File: config.mk
export PLATFORM = asap7
export DESIGN_NAME = fu_complete_arb
export DESIGN_NICKNAME = d
export VERILOG_FILES = /design/src/rtl/fu_complete_arb.sv
export SDC_FILE = /design/constraint.sdc
export NUM_CORES = 1
export LEC_CHECK = 0
export BUFFER_PORTS_ARGS = -buffer_cell BUFx2_ASAP7_75t_R
export CAP_MARGIN = 20
export CORE_UTILIZATION = 40
export CORNER = BC
export DETAILED_ROUTE_END_ITERATION = 8
export PLACE_DENSITY_LB_ADDON = 0.25
export SYNTH_ARGS = -nofsm -noshare
export SYNTH_HDL_FRONTEND = slang
export SYNTH_SLANG_ARGS = --single-unit
File: constraint.sdc
# times in ps, capacitances in fF
create_clock -name clk -period 310 [get_ports clk]
set_input_delay 46.5 -clock clk [delete_from_list [all_inputs] [get_ports clk]]
set_output_delay 46.5 -clock clk [all_outputs]
set_load 0.5 [all_outputs]
File: src/rtl/fu_complete_arb.sv
// fu_complete_arb
//   Collects completion pulses from FU_COUNT functional units and funnels them
//   into the single ROB completion port. FUs cannot be stalled, so each FU
//   owns a DEPTH-entry FIFO; a round-robin arbiter drains one entry per
//   valid/ready handshake.
//
// Ports
//   clk, rst              : clock, synchronous active-high reset
//   fu_out_valid[i]       : completion pulse from FU i (pushes FIFO i)
//   fu_out_inst_id[i]     : instruction id carried by that pulse
//   fu_almost_full[i]     : FIFO i holds >= DEPTH-1 entries
//   rob_complete_valid    : a completion is presented to the ROB
//   rob_complete_ready    : ROB accepts the presented completion
//   rob_complete_inst_id  : presented id (0 when not valid)
//   rob_complete_fu       : source FU of the presented id (0 when not valid)
//   overflow_err          : sticky; a completion was dropped on a full FIFO
module fu_complete_arb #(
  parameter int INST_ID_BITS = 6,
  parameter int FU_COUNT     = 4,
  parameter int DEPTH        = 4,
  localparam int FU_W        = (FU_COUNT > 1) ? $clog2(FU_COUNT) : 1
) (
  input  logic                                   clk,
  input  logic                                   rst,
  input  logic [FU_COUNT-1:0]                    fu_out_valid,
  input  logic [FU_COUNT-1:0][INST_ID_BITS-1:0]  fu_out_inst_id,
  output logic [FU_COUNT-1:0]                    fu_almost_full,
  output logic                                   rob_complete_valid,
  input  logic                                   rob_complete_ready,
  output logic [INST_ID_BITS-1:0]                rob_complete_inst_id,
  output logic [FU_W-1:0]                        rob_complete_fu,
  output logic                                   overflow_err
);

  localparam int PTR_W = $clog2(DEPTH);
  localparam int CNT_W = $clog2(DEPTH + 1);

  logic [INST_ID_BITS-1:0] mem    [FU_COUNT][DEPTH];
  logic [PTR_W-1:0]        rd_ptr [FU_COUNT];
  logic [PTR_W-1:0]        wr_ptr [FU_COUNT];
  logic [CNT_W-1:0]        count  [FU_COUNT];
  logic [FU_W-1:0]         rr_ptr;

  logic [FU_W-1:0]         grant;
  logic [FU_W-1:0]         cand;
  logic                    any_valid;
  logic                    hs;
  logic [FU_COUNT-1:0]     pop;
  logic [FU_COUNT-1:0]     accept;
  logic [FU_COUNT-1:0]     drop;

  // Round-robin search: iterate from the farthest offset down to rr_ptr so
  // the last hit (closest to rr_ptr) wins.
  always_comb begin
    grant     = '0;
    cand      = '0;
    any_valid = 1'b0;
    for (int unsigned k = FU_COUNT; k > 0; k--) begin
      cand = FU_W'((32'(rr_ptr) + k - 1) % 32'(FU_COUNT));
      if (count[cand] != '0) begin
        grant     = cand;
        any_valid = 1'b1;
      end
    end
  end

  assign hs                   = any_valid & rob_complete_ready;
  assign rob_complete_valid   = any_valid;
  assign rob_complete_fu      = any_valid ? grant : '0;
  assign rob_complete_inst_id = any_valid ? mem[grant][rd_ptr[grant]] : '0;

  // A pop frees the slot first, so a full FIFO still accepts a same-cycle push.
  always_comb begin
    pop    = '0;
    accept = '0;
    drop   = '0;
    for (int unsigned i = 0; i < FU_COUNT; i++) begin
      pop[i]            = hs && (grant == FU_W'(i));
      accept[i]         = fu_out_valid[i] && ((count[i] != CNT_W'(DEPTH)) || pop[i]);
      drop[i]           = fu_out_valid[i] && !accept[i];
      fu_almost_full[i] = (count[i] >= CNT_W'(DEPTH - 1));
    end
  end

  always_ff @(posedge clk) begin
    if (rst) begin
      rr_ptr       <= '0;
      overflow_err <= 1'b0;
      for (int unsigned i = 0; i < FU_COUNT; i++) begin
        rd_ptr[i] <= '0;
        wr_ptr[i] <= '0;
        count[i]  <= '0;
      end
    end else begin
      if (hs) begin
        rr_ptr <= (grant == FU_W'(FU_COUNT - 1)) ? '0 : grant + FU_W'(1);
      end
      if (|drop) begin
        overflow_err <= 1'b1;
      end
      for (int unsigned i = 0; i < FU_COUNT; i++) begin
        if (accept[i]) wr_ptr[i] <= wr_ptr[i] + PTR_W'(1);
        if (pop[i])    rd_ptr[i] <= rd_ptr[i] + PTR_W'(1);
        count[i] <= count[i] + CNT_W'(accept[i]) - CNT_W'(pop[i]);
      end
    end
  end

  // Storage needs no reset; occupancy is tracked solely by the pointers/count.
  always_ff @(posedge clk) begin
    for (int unsigned i = 0; i < FU_COUNT; i++) begin
      if (accept[i]) mem[i][wr_ptr[i]] <= fu_out_inst_id[i];
    end
  end

endmodule

==> results by group, run 1 <==
Status
  – Status: complete, but fails checks
  – Failing checks: setup timing

Route
  – Vias per cell: 6.76
  – DR vias: 6100
  – # DRC: 0
  – Drt first pass iters: 4
  – Drt initial violations: 109
  – Drt total wl: 1810 um
  – M4 WL post-DR: 121 um
  – WL/cell: 2.00 um
  – WL M2: 719 um
  – WL M3: 937 um
  – Post-DRT Antenna Nets: 0

Worst setup path
  – Crit end category: output port
  – Crit Path Max Fanout: 11
  – Crit path DAT: 320 ps
  – Worst EP required: 264 ps
  – FF-to-FF End: count[0][2]
  – Crit path largest cell delay: 45 ps
  – WS Path Type: register to output port
  – CP Launch Type: register
  – R2r worst-path depth: 12
  – Critical path buffer and inverter count: 3
  – Number of cells on the critical path: 10
  – Most common cell on crit path: BUFx6f
  – Reg-to-reg slack, setup: 6 ps
  – Worst r2r src: count[3][1]
  – Cell Chain, Critical Path: NAND3x2, AOI221x1, OAI21x1, BUFx6f, BUFx6f, NAND2x1, OA211x2, OR3x1, AO33x2, BUFx2
  – Crit path max-delay cell type: DFFHQNx1
  – Critical path's top delay family: compound AO/OA/AOI/OAI gates

Synthesis
  – Yosys reg bits: 127
  – Synth area leader: DFFHQNx1
  – Synthesis Warnings: 1
  – Mean Syn Cell Area: 0.131 um^2
  – Part of the Yosys area used for sequential elements: 0.399
  – Synthesized area: 92.9 um^2
  – Cells after Synth: 711
  – Netlist cell types: 35
  – Main area contributors after synthesis: DFFHQNx1, AO21x1, NOR2x1
  – Top-area cell type share of the netlist area: 0.399
  – Syn_nets: 746

Die
  – Die X-Extent: 17.2 um
  – I/O pins: 45
  – Die area: 297 um^2
  – Core area: 229 um^2
  – Core Rows: 56
  – Initial core utilization: 0.405
  – Die Height: 17.2 um

Global routing
  – Number of global-route vias before repair: 5994
  – GR Util All Layers: 0.0760
  – Congestion Overflow GR: 0
  – Largest net degree at the start of global routing: 29
  – First-pass GRT wire length: 2900 um

Layout
  – Area delta synth->final: 13.9%
  – Fin area: 106 um^2
  – Most common cell after layout, fill and taps aside: DFFHQNx1
  – Fin nets: 816
  – Share of layout cells above drive strength 1: 0.332
  – ANT cells: 0
  – Most frequent cells in the layout: DFFHQNx1, AO21x1, NOR2x1, BUFx2, INVx1

Run
  – Maxcap violations: 0

Timing
  – Slew Limit Fails: 0
  – Fin crit share: 1.18
  – Setup TNS: -328 ps
  – Final Hold Fails: 0
  – RSZ-0062 raised after global routing: yes
  – Final number of setup-violating endpoints: 6
  – Minimum clock period: 366 ps
  – Slew HR: 0.616
  – Clock Skews: 4.64 ps
  – Worst slew pin tran: 123 ps
  – Worst setup margin: -56.1 ps
  – Max frequency: 2.73 GHz

Place
  – Pre-CTS setup slack: -5.32 ps
  – Number of buffers added on ports: 44
  – Detailed Place HPWL: 1350 um
  – Placed cell area: 98.5 um^2
  – Placer Congestion: 0.556

Min path
  – Hold Crit Class: input port to register
  – Worst hold endpoint: mem[2][3]
  – Hold path depth: 2
  – Hold Crit Start: fu_out_inst_id[15]

Clock network
  – Worst-skew pair later-pin latency: 63 ps
  – Root Buffer: BUFx4
  – Clock Tree Buf Depth: 2
  – CTS tree: done
  – Clk sinks: 127
  – CTS Buf Count: 17
  – Clock-pin slew on the worst setup and hold paths: 11 ps
  – Number of H-tree levels: 4
==> registers in the layout, indices dropped and copies added, names as in the netlist <==
name / cells
mem: 96
rd_ptr: 8
rr_ptr: 2
wr_ptr: 8
count: 12
overflow_err: 1
==> logic make-up (layout without fill, tap and decap cells) <==
logic type / count (synthesis) / after routing / share of synthesized area
AO/OA/AOI/OAI: 227 / 229 / 0.256
XOR/XNOR: 21 / 21 / 0.0363
AND/OR/NAND/NOR: 229 / 229 / 0.226
flip-flops: 127 / 127 / 0.399
buffers and inverters: 103 / 181 / 0.0752
adder cells (fa/ha/maj): 4 / 4 / 0.00879
==> worst max-delay path by stage <==
stage / from / end / slack, ps
floorplan: count[2][1] / count[0][2] / -6
global placement: count[2][2] / rob_complete_inst_id[0] / -0.1
detailed placement: count[2][2] / rob_complete_inst_id[0] / -5
CTS: count[2][0] / rob_complete_inst_id[4] / -55
global route: count[2][0] / rob_complete_inst_id[4] / -67
finish: count[2][0] / rob_complete_inst_id[4] / -56
==> layout make-up <==
type                            instances  area (um^2)
Sequential cell                       127         37.1
Tap cell                              112         3.27
Timing Repair Buffer                   96         8.34
Multi-Input combinational cell        483         49.8
Clock buffer                           25         4.56
Clock inverter                          4        0.292
Inverter                               56         2.51
Fill cell                            1158          124
==> synth_stat cells (all sizes together) <==
| cell | number |
|---|---|
| NOR2 | 95 |
| OA31 | 1 |
| XNOR2 | 20 |
| BUF | 47 |
| NAND3 | 6 |
| OR4 | 2 |
| DFFHQN | 127 |
| OA22 | 2 |
| OA211 | 30 |
| AND4 | 10 |
| AO31 | 3 |
| AO211 | 1 |
| OA21 | 30 |
| AO32 | 1 |
| NAND2 | 46 |
| AOI221 | 2 |
| OAI22 | 1 |
| AND3 | 12 |
| AO33 | 6 |
| XOR2 | 1 |
| FA | 4 |
| AO21 | 114 |
| OR3 | 30 |
| INV | 56 |
| AND2 | 28 |
| AOI21 | 28 |
| AOI22 | 1 |
| OAI21 | 7 |
==> what timing repair did <==
action,4_1_cts,5_1_grt
endpoints found under the hold margin,0,27
setup buffers,9,0
resized for setup,6,8
endpoints found under the setup margin,6,8
hold buffers,0,10
gates cloned,2,0
pin swaps,5,0
==> through the flow <==
| stage | util | cells | hold slack, ps |
|---|---|---|---|
| finish | 0.461 | 903 | 2.28 |
| global route | 0.461 | 903 | 0.0455 |
| CTS | 0.456 | 893 | 0.296 |
| detailed placement | 0.429 | 853 | 45.4 |
| global placement | 0.429 | 853 | 45.5 |
| floorplan | - | 711 | 44.0 |
==> layer usage <==
metal	part of all wire	vias to the layer above	GRT usage
M5	0.017	0	0.0195
M6	0	0	0
M4	0.067	41	0.0285
M3	0.52	220	0.159
M1	-	2536	-
M2	0.40	3303	0.162
M7	0	-	0
Power of run 1 is left out: the tool's default activity adds up to more than one toggle a clock period on the data nets, which glitch-free logic cannot reach.
==> run 2, diff against run 1 <==
--- a/config.mk
+++ b/config.mk
@@ -9,6 +9,7 @@
 export CAP_MARGIN = 20
 export CORE_UTILIZATION = 40
 export CORNER = BC
+export CTS_BUF_LIST = BUFx8_ASAP7_75t_R
 export DETAILED_ROUTE_END_ITERATION = 8
 export PLACE_DENSITY_LB_ADDON = 0.25
 export SYNTH_ARGS = -nofsm -noshare
==> run 2 against run 1 <==
Compared with the run above:
- the run still ends with setup timing unresolved
- cell count decreased by 1.0%
- clock skew decreased by 0.45 ps
- global-route usage about the same
- critical endpoint unchanged
==> results by group, run 2 (synthesized netlist as in run 1, its figures left out) <==
Global routing
  – First-pass GRT wire length: 2900 um (+0.28%)
  – GR Layer Usage M2: 0.163 (+0.00103)
  – GR Layer Usage M3: 0.159 (about the same)
  – GR Util M4: 0.0293 (+0.000784)
  – Congestion Overflow GR: 0 (unchanged)
  – Largest net degree at the start of global routing: 29 (unchanged)
  – Number of global-route vias before repair: 5990 (-0.067%)
  – GR Util All Layers: 0.0756 (-0.000375)
  – GRT busiest layer: M2

Clock network
  – Number of H-tree levels: 4 (unchanged)
  – Root Buffer: BUFx8
  – Worst-skew pair later-pin latency: 48 ps (-15 ps)
  – CTS tree: done
  – CTS Buf Count: 17 (unchanged)
  – Clock Tree Buf Depth: 2 (unchanged)
  – Hold Buf Count CTS: 0 (unchanged)
  – Clock-pin slew on the worst setup and hold paths: 12 ps (+2 ps)
  – Clk sinks: 127 (unchanged)

Route
  – Drt first pass iters: 4 (unchanged)
  – Post-DRT Antenna Nets: 0 (unchanged)
  – WL/cell: 2.01 um (+0.50%)
  – Drt initial violations: 131 (+20%)
  – DR vias: 6011 (-1.5%)
  – # DRC: 0 (unchanged)
  – Drt total wl: 1800 um (-0.50%)
  – Vias per cell: 6.72 (-0.47%)

Place
  – Dpl cells: 853 (unchanged)
  – Pre-CTS setup slack: -5.32 ps (unchanged)
  – Placer Congestion: 0.556 (unchanged)
  – Number of buffers added on ports: 44 (unchanged)
  – Detailed Place HPWL: 1350 um (unchanged)

Worst setup path
  – Worst EP required: 264 ps (about the same)
  – Crit Path Max Fanout: 11 (unchanged)
  – CP Launch Type: register
  – WS Path Type: register to output port
  – Crit end category: output port
  – Cell Chain, Critical Path: AND3x1, AOI221x1, OAI21x1, BUFx6f, BUFx6f, NAND2x1, OA211x2, OR3x1, AO33x2, BUFx2
  – Most common cell on crit path: BUFx6f
  – Crit path largest cell delay: 42 ps (-3 ps)
  – Crit path max-delay cell type: DFFHQNx2
  – Crit path DAT: 305 ps (-15 ps)

Die
  – Die X-Extent: 17.2 um (unchanged)
  – Initial core utilization: 0.405 (unchanged)
  – Core area: 229 um^2 (unchanged)
  – Die Height: 17.2 um (unchanged)
  – Core Rows: 56 (unchanged)
  – Die area: 297 um^2 (unchanged)
  – I/O pins: 45 (unchanged)

Status
  – Status: complete, but fails checks
  – Failing checks: setup timing

Timing
  – Hold slack: 14.9 ps (+12.6 ps)
  – Minimum clock period: 351 ps (-14.8 ps)
  – RSZ-0062 raised after global routing: yes
  – Final number of setup-violating endpoints: 6 (unchanged)
  – Max frequency: 2.85 GHz (+4.2%)
  – Final Hold Fails: 0 (unchanged)
  – Slew Limit Fails: 0 (unchanged)
  – Clock Skews: 4.18 ps (-0.455 ps)
  – Slew HR: 0.621 (+0.00482)
  – Worst slew pin tran: 121 ps (-1.54 ps)
  – Worst setup margin: -41.3 ps (+14.8 ps)
  – Fin crit share: 1.13 (-0.0476)

Layout
  – Most common cell after layout, fill and taps aside: DFFHQNx1
  – Register area: 37.1 um^2 (unchanged)
  – Max reg flops: 96 (unchanged)
  – Non-filler cells, final: 894 (-1.0%)
  – Most frequent cells in the layout: DFFHQNx1, AO21x1, NOR2x1, INVx1, NAND2x1
  – Multi-input logic area: 49.7 um^2 (-0.20%)
  – Fin util: 0.454 (-0.00674)
  – Share of layout cells above drive strength 1: 0.322 (-0.0102)
  – Fill cells: 1162 (+0.35%)
  – Fin nets: 807 (-1.1%)
  – ANT cells: 0 (unchanged)
  – Area delta synth->final: 12.2%

Run
  – Maxcap violations: 0 (unchanged)

Min path
  – Hold Crit Class: input port to register
-- run 2: cell types whose count changed in the layout (fill, tap and decap cells not counted), sizes merged --
cell  change
INV       +5
BUF      -14
-- run 2: final cells by class --
cell class              instances  area share
clock buffers                  20      0.0336
clock inverters                 9     0.00531
inverters                      56      0.0240
multi-input cells             483       0.476
flip-flops and latches        127       0.356
well taps                     112      0.0313
repair buffers                 87      0.0738
-- run 2: final timing paths --
kind          startpoint                       to  slack (ps)  cells after the start
max          count[3][1]  rob_complete_inst_id[4]         -41                     10
min                  rst              count[1][1]          15                      2
max reg2reg  count[3][1]              count[0][2]           6                     12
min reg2reg   mem[1][22]               mem[1][22]          46                      2
-- run 2: stage by stage --
stage	TNS (ps)	cell area (um^2)
5_1_grt	-305	104
3_3_place_gp	-0.123	98.5
3_5_place_dp	-24.2	98.5
2_1_floorplan	-10.8	93.2
6_report	-239	104
4_1_cts	-237	104
-- run 2: critical path, delay by kind of cell (launching register included) --
family                 cells  cell delay [ps]
buffers and inverters      3               53
AO/OA/AOI/OAI              4              102
flip-flops                 1               42
AND/OR/NAND/NOR            3               54
-- run 2: metal layers --
metal,routed length (um),vias up
M1,-,2518
M2,711,3245
M3,920,215
M4,131,33
M5,36,0
M6,0,0
M7,0,-
-- run 2: timing repair --
action | in CTS | in global routing
pin swaps | 5 | 0
setup buffers | 10 | 0
gates cloned | 2 | 0
resized for setup | 6 | 7
endpoints found under the setup margin | 6 | 8
Power of run 2 is left out for the same reason.
==> run 3, diff against run 2 <==
--- a/config.mk
+++ b/config.mk
@@ -7,10 +7,11 @@
 export LEC_CHECK = 0
 export BUFFER_PORTS_ARGS = -buffer_cell BUFx2_ASAP7_75t_R
 export CAP_MARGIN = 20
-export CORE_UTILIZATION = 40
+export CORE_UTILIZATION = 56
 export CORNER = BC
 export CTS_BUF_LIST = BUFx8_ASAP7_75t_R
 export DETAILED_ROUTE_END_ITERATION = 8
+export GPL_TIMING_DRIVEN = 0
 export PLACE_DENSITY_LB_ADDON = 0.25
 export SYNTH_ARGS = -nofsm -noshare
 export SYNTH_HDL_FRONTEND = slang
==> constraint.sdc (replaced) <==
# times in ps, capacitances in fF
create_clock -name clk -period 310 [get_ports clk]
set_input_delay 31 -clock clk [delete_from_list [all_inputs] [get_ports clk]]
set_output_delay 31 -clock clk [all_outputs]
set_load 0.5 [all_outputs]
==> run 3 against run 2 <==
Compared with the run above:
- the flow still finishes with violations (setup timing)
- register-to-register slack worse by 24 ps
- routed wire length is 5.3% higher
- cell area is 3.7% higher
- sequential share of layout area is 1.2 points lower
- cell count is 2.2% higher
- worst setup slack better by 5.5 ps
- via count is 10% higher
- critical endpoint is now rob_complete_inst_id[1]
- highest routed layer is now M7
==> results by group, run 3 (synthesized netlist as in run 1, its figures left out) <==
Status
  – Status: complete, but fails checks
  – Failing checks: setup timing

Timing
  – Worst slew pin tran: 42.9 ps (-78.5 ps)
  – Fin crit share: 1.12 (-0.0177)
  – Worst setup margin: -35.8 ps (+5.50 ps)
  – Clock Skews: 3.14 ps (-1.04 ps)
  – Slew Limit Fails: 0 (unchanged)
  – Final Hold Fails: 0 (unchanged)
  – Max frequency: 2.89 GHz (+1.6%)
  – Slew HR: 0.866 (+0.245)
  – Final number of setup-violating endpoints: 8 (+2)
  – Minimum clock period: 346 ps (-5.49 ps)
  – RSZ-0062 raised after global routing: yes

Worst setup path
  – Most common cell on crit path: BUFx3
  – Crit Path Max Fanout: 9 (-2)
  – FF-to-FF End: count[0][2]
  – Reg-to-reg slack, setup: -18 ps (-24 ps)
  – Cell Chain, Critical Path: BUFx3, AND3x1, OA211x2, OAI21x1, INVx3, AO21x1, BUFx3, OAI22x1, BUFx3, OR3x1, AO33x2, BUFx3
  – CP Launch Type: register
  – Crit path largest cell delay: 48 ps (+6 ps)
  – R2r worst-path depth: 14 (+2)
  – Crit path DAT: 315 ps (+10 ps)
  – Worst r2r src: count[2][2]
  – Critical path buffer and inverter count: 5 (+2)
  – Worst EP required: 279 ps (+16 ps)
  – Crit end category: output port
  – Crit path max-delay cell type: DFFHQNx2
  – Critical path's top delay family: compound AO/OA/AOI/OAI gates
  – WS Path Type: register to output port

Clock network
  – CTS tree: done
  – Clock Tree Buf Depth: 2 (unchanged)
  – Root Buffer: BUFx8
  – Number of H-tree levels: 4 (unchanged)
  – CTS Buf Count: 17 (unchanged)
  – Worst-skew pair later-pin latency: 47 ps (about the same)
  – Clk sinks: 127 (unchanged)
  – Clock-pin slew on the worst setup and hold paths: 11 ps (about the same)

Layout
  – Multi-input logic area: 49.7 um^2 (+0.15%)
  – Max reg flops: 96 (unchanged)
  – Fill cells: 816 (-30%)
  – Share of layout cells above drive strength 1: 0.359 (+0.0363)
  – Area delta synth->final: 16.4%
  – ANT cells: 0 (unchanged)
  – Most frequent cells in the layout: DFFHQNx1, AO21x1, NOR2x1, BUFx2, INVx1
  – Register area: 37.1 um^2 (+0.12%)
  – Fin nets: 848 (+5.1%)
  – Most common cell after layout, fill and taps aside: DFFHQNx1

Die
  – Die Height: 14.9 um (-14%)
  – I/O pins: 45 (unchanged)
  – Core Rows: 47 (-16%)
  – Die X-Extent: 14.9 um (-14%)
  – Die area: 221 um^2 (-26%)
  – Initial core utilization: 0.570 (+0.165)
  – Core area: 163 um^2 (-29%)

Place
  – Detailed Place HPWL: 1410 um (+4.1%)
  – Pre-CTS setup slack: -20.4 ps (-15.1 ps)
  – Placer Congestion: 0.637 (+15%)
  – Number of buffers added on ports: 43 (-2.3%)

Route
  – WL/cell: 2.07 um (+3.0%)
  – Vias per cell: 7.26 (+8.0%)
  – Post-DRT Antenna Nets: 0 (unchanged)
  – Drt total wl: 1900 um (+5.3%)
  – # DRC: 0 (unchanged)
  – Drt first pass iters: 4 (unchanged)
  – DR vias: 6636 (+10%)
  – Drt initial violations: 146 (+11%)

Min path
  – Hold Crit Class: input port to register
  – Worst hold endpoint: mem[0][13]
  – Hold path depth: 2 (unchanged)
  – Hold Crit Start: fu_out_inst_id[1]

Global routing
  – First-pass GRT wire length: 2970 um (+2.1%)
  – GR Util All Layers: 0.104 (+0.0281)
  – Number of global-route vias before repair: 6200 (+3.5%)
  – Largest net degree at the start of global routing: 17 (-41%)
  – Congestion Overflow GR: 0 (unchanged)

Run
  – Maxcap violations: 0 (unchanged)
## run 3: cell types whose count changed in the layout (fill, tap and decap cells not counted), moves of 4 or more
cell    before  now
BUFx3       30   41
INVx3        6    2
BUFx2       44   65
BUFx4f       1    6
## run 3: cell type report
class / count / share of cell area
multi-input combinational: 481 / 0.460
sequential: 127 / 0.343
timing repair buffer: 83 / 0.0632
buffer: 47 / 0.0477
clock buffer: 22 / 0.0356
tap: 94 / 0.0253
inverter: 56 / 0.0232
clock inverter: 4 / 0.00189
## run 3: per-layer routing
metal / GRT usage / wire length (um)
M5: 0.0259 / 44
M2: 0.221 / 707
M3: 0.225 / 1000
M4: 0.0279 / 138
M7: 0.00127 / 2
M6: 0 / 0
## run 3: metrics by stage
step,area (um^2),std cells,TNS [ps],hold slack (ps),utilization
global route,108,914,-310,0.0257,0.663
global placement,99.1,848,-74.0,45.1,0.607
floorplan,93.2,711,-10.8,34.6,-
CTS,106,898,-263,0.153,0.651
finish,108,914,-231,2.05,0.663
detailed placement,99.1,848,-89.6,45.3,0.607
## run 3: how the worst max path moves through the flow
| stage | slack (ps) | start | to | cells after the start |
|---|---|---|---|---|
| floorplan | -6 | count[2][1] | count[0][2] | 13 |
| CTS | -37 | count[2][1] | rob_complete_inst_id[4] | 11 |
| global route | -45 | count[0][0] | rob_complete_inst_id[0] | 11 |
| detailed placement | -20 | count[2][1] | count[0][2] | 13 |
| finish | -36 | count[0][2] | rob_complete_inst_id[1] | 12 |
| global placement | -18 | count[2][1] | count[0][2] | 13 |
## run 3: timing repair
action,4_1_cts,5_1_grt
cloned,2,1
hold buffers,0,2
pin swaps,9,12
endpoints found under the hold margin,0,5
resized for setup,22,15
endpoints found under the setup margin,8,10
setup buffers,22,13
Power of run 3 is left out for the same reason.
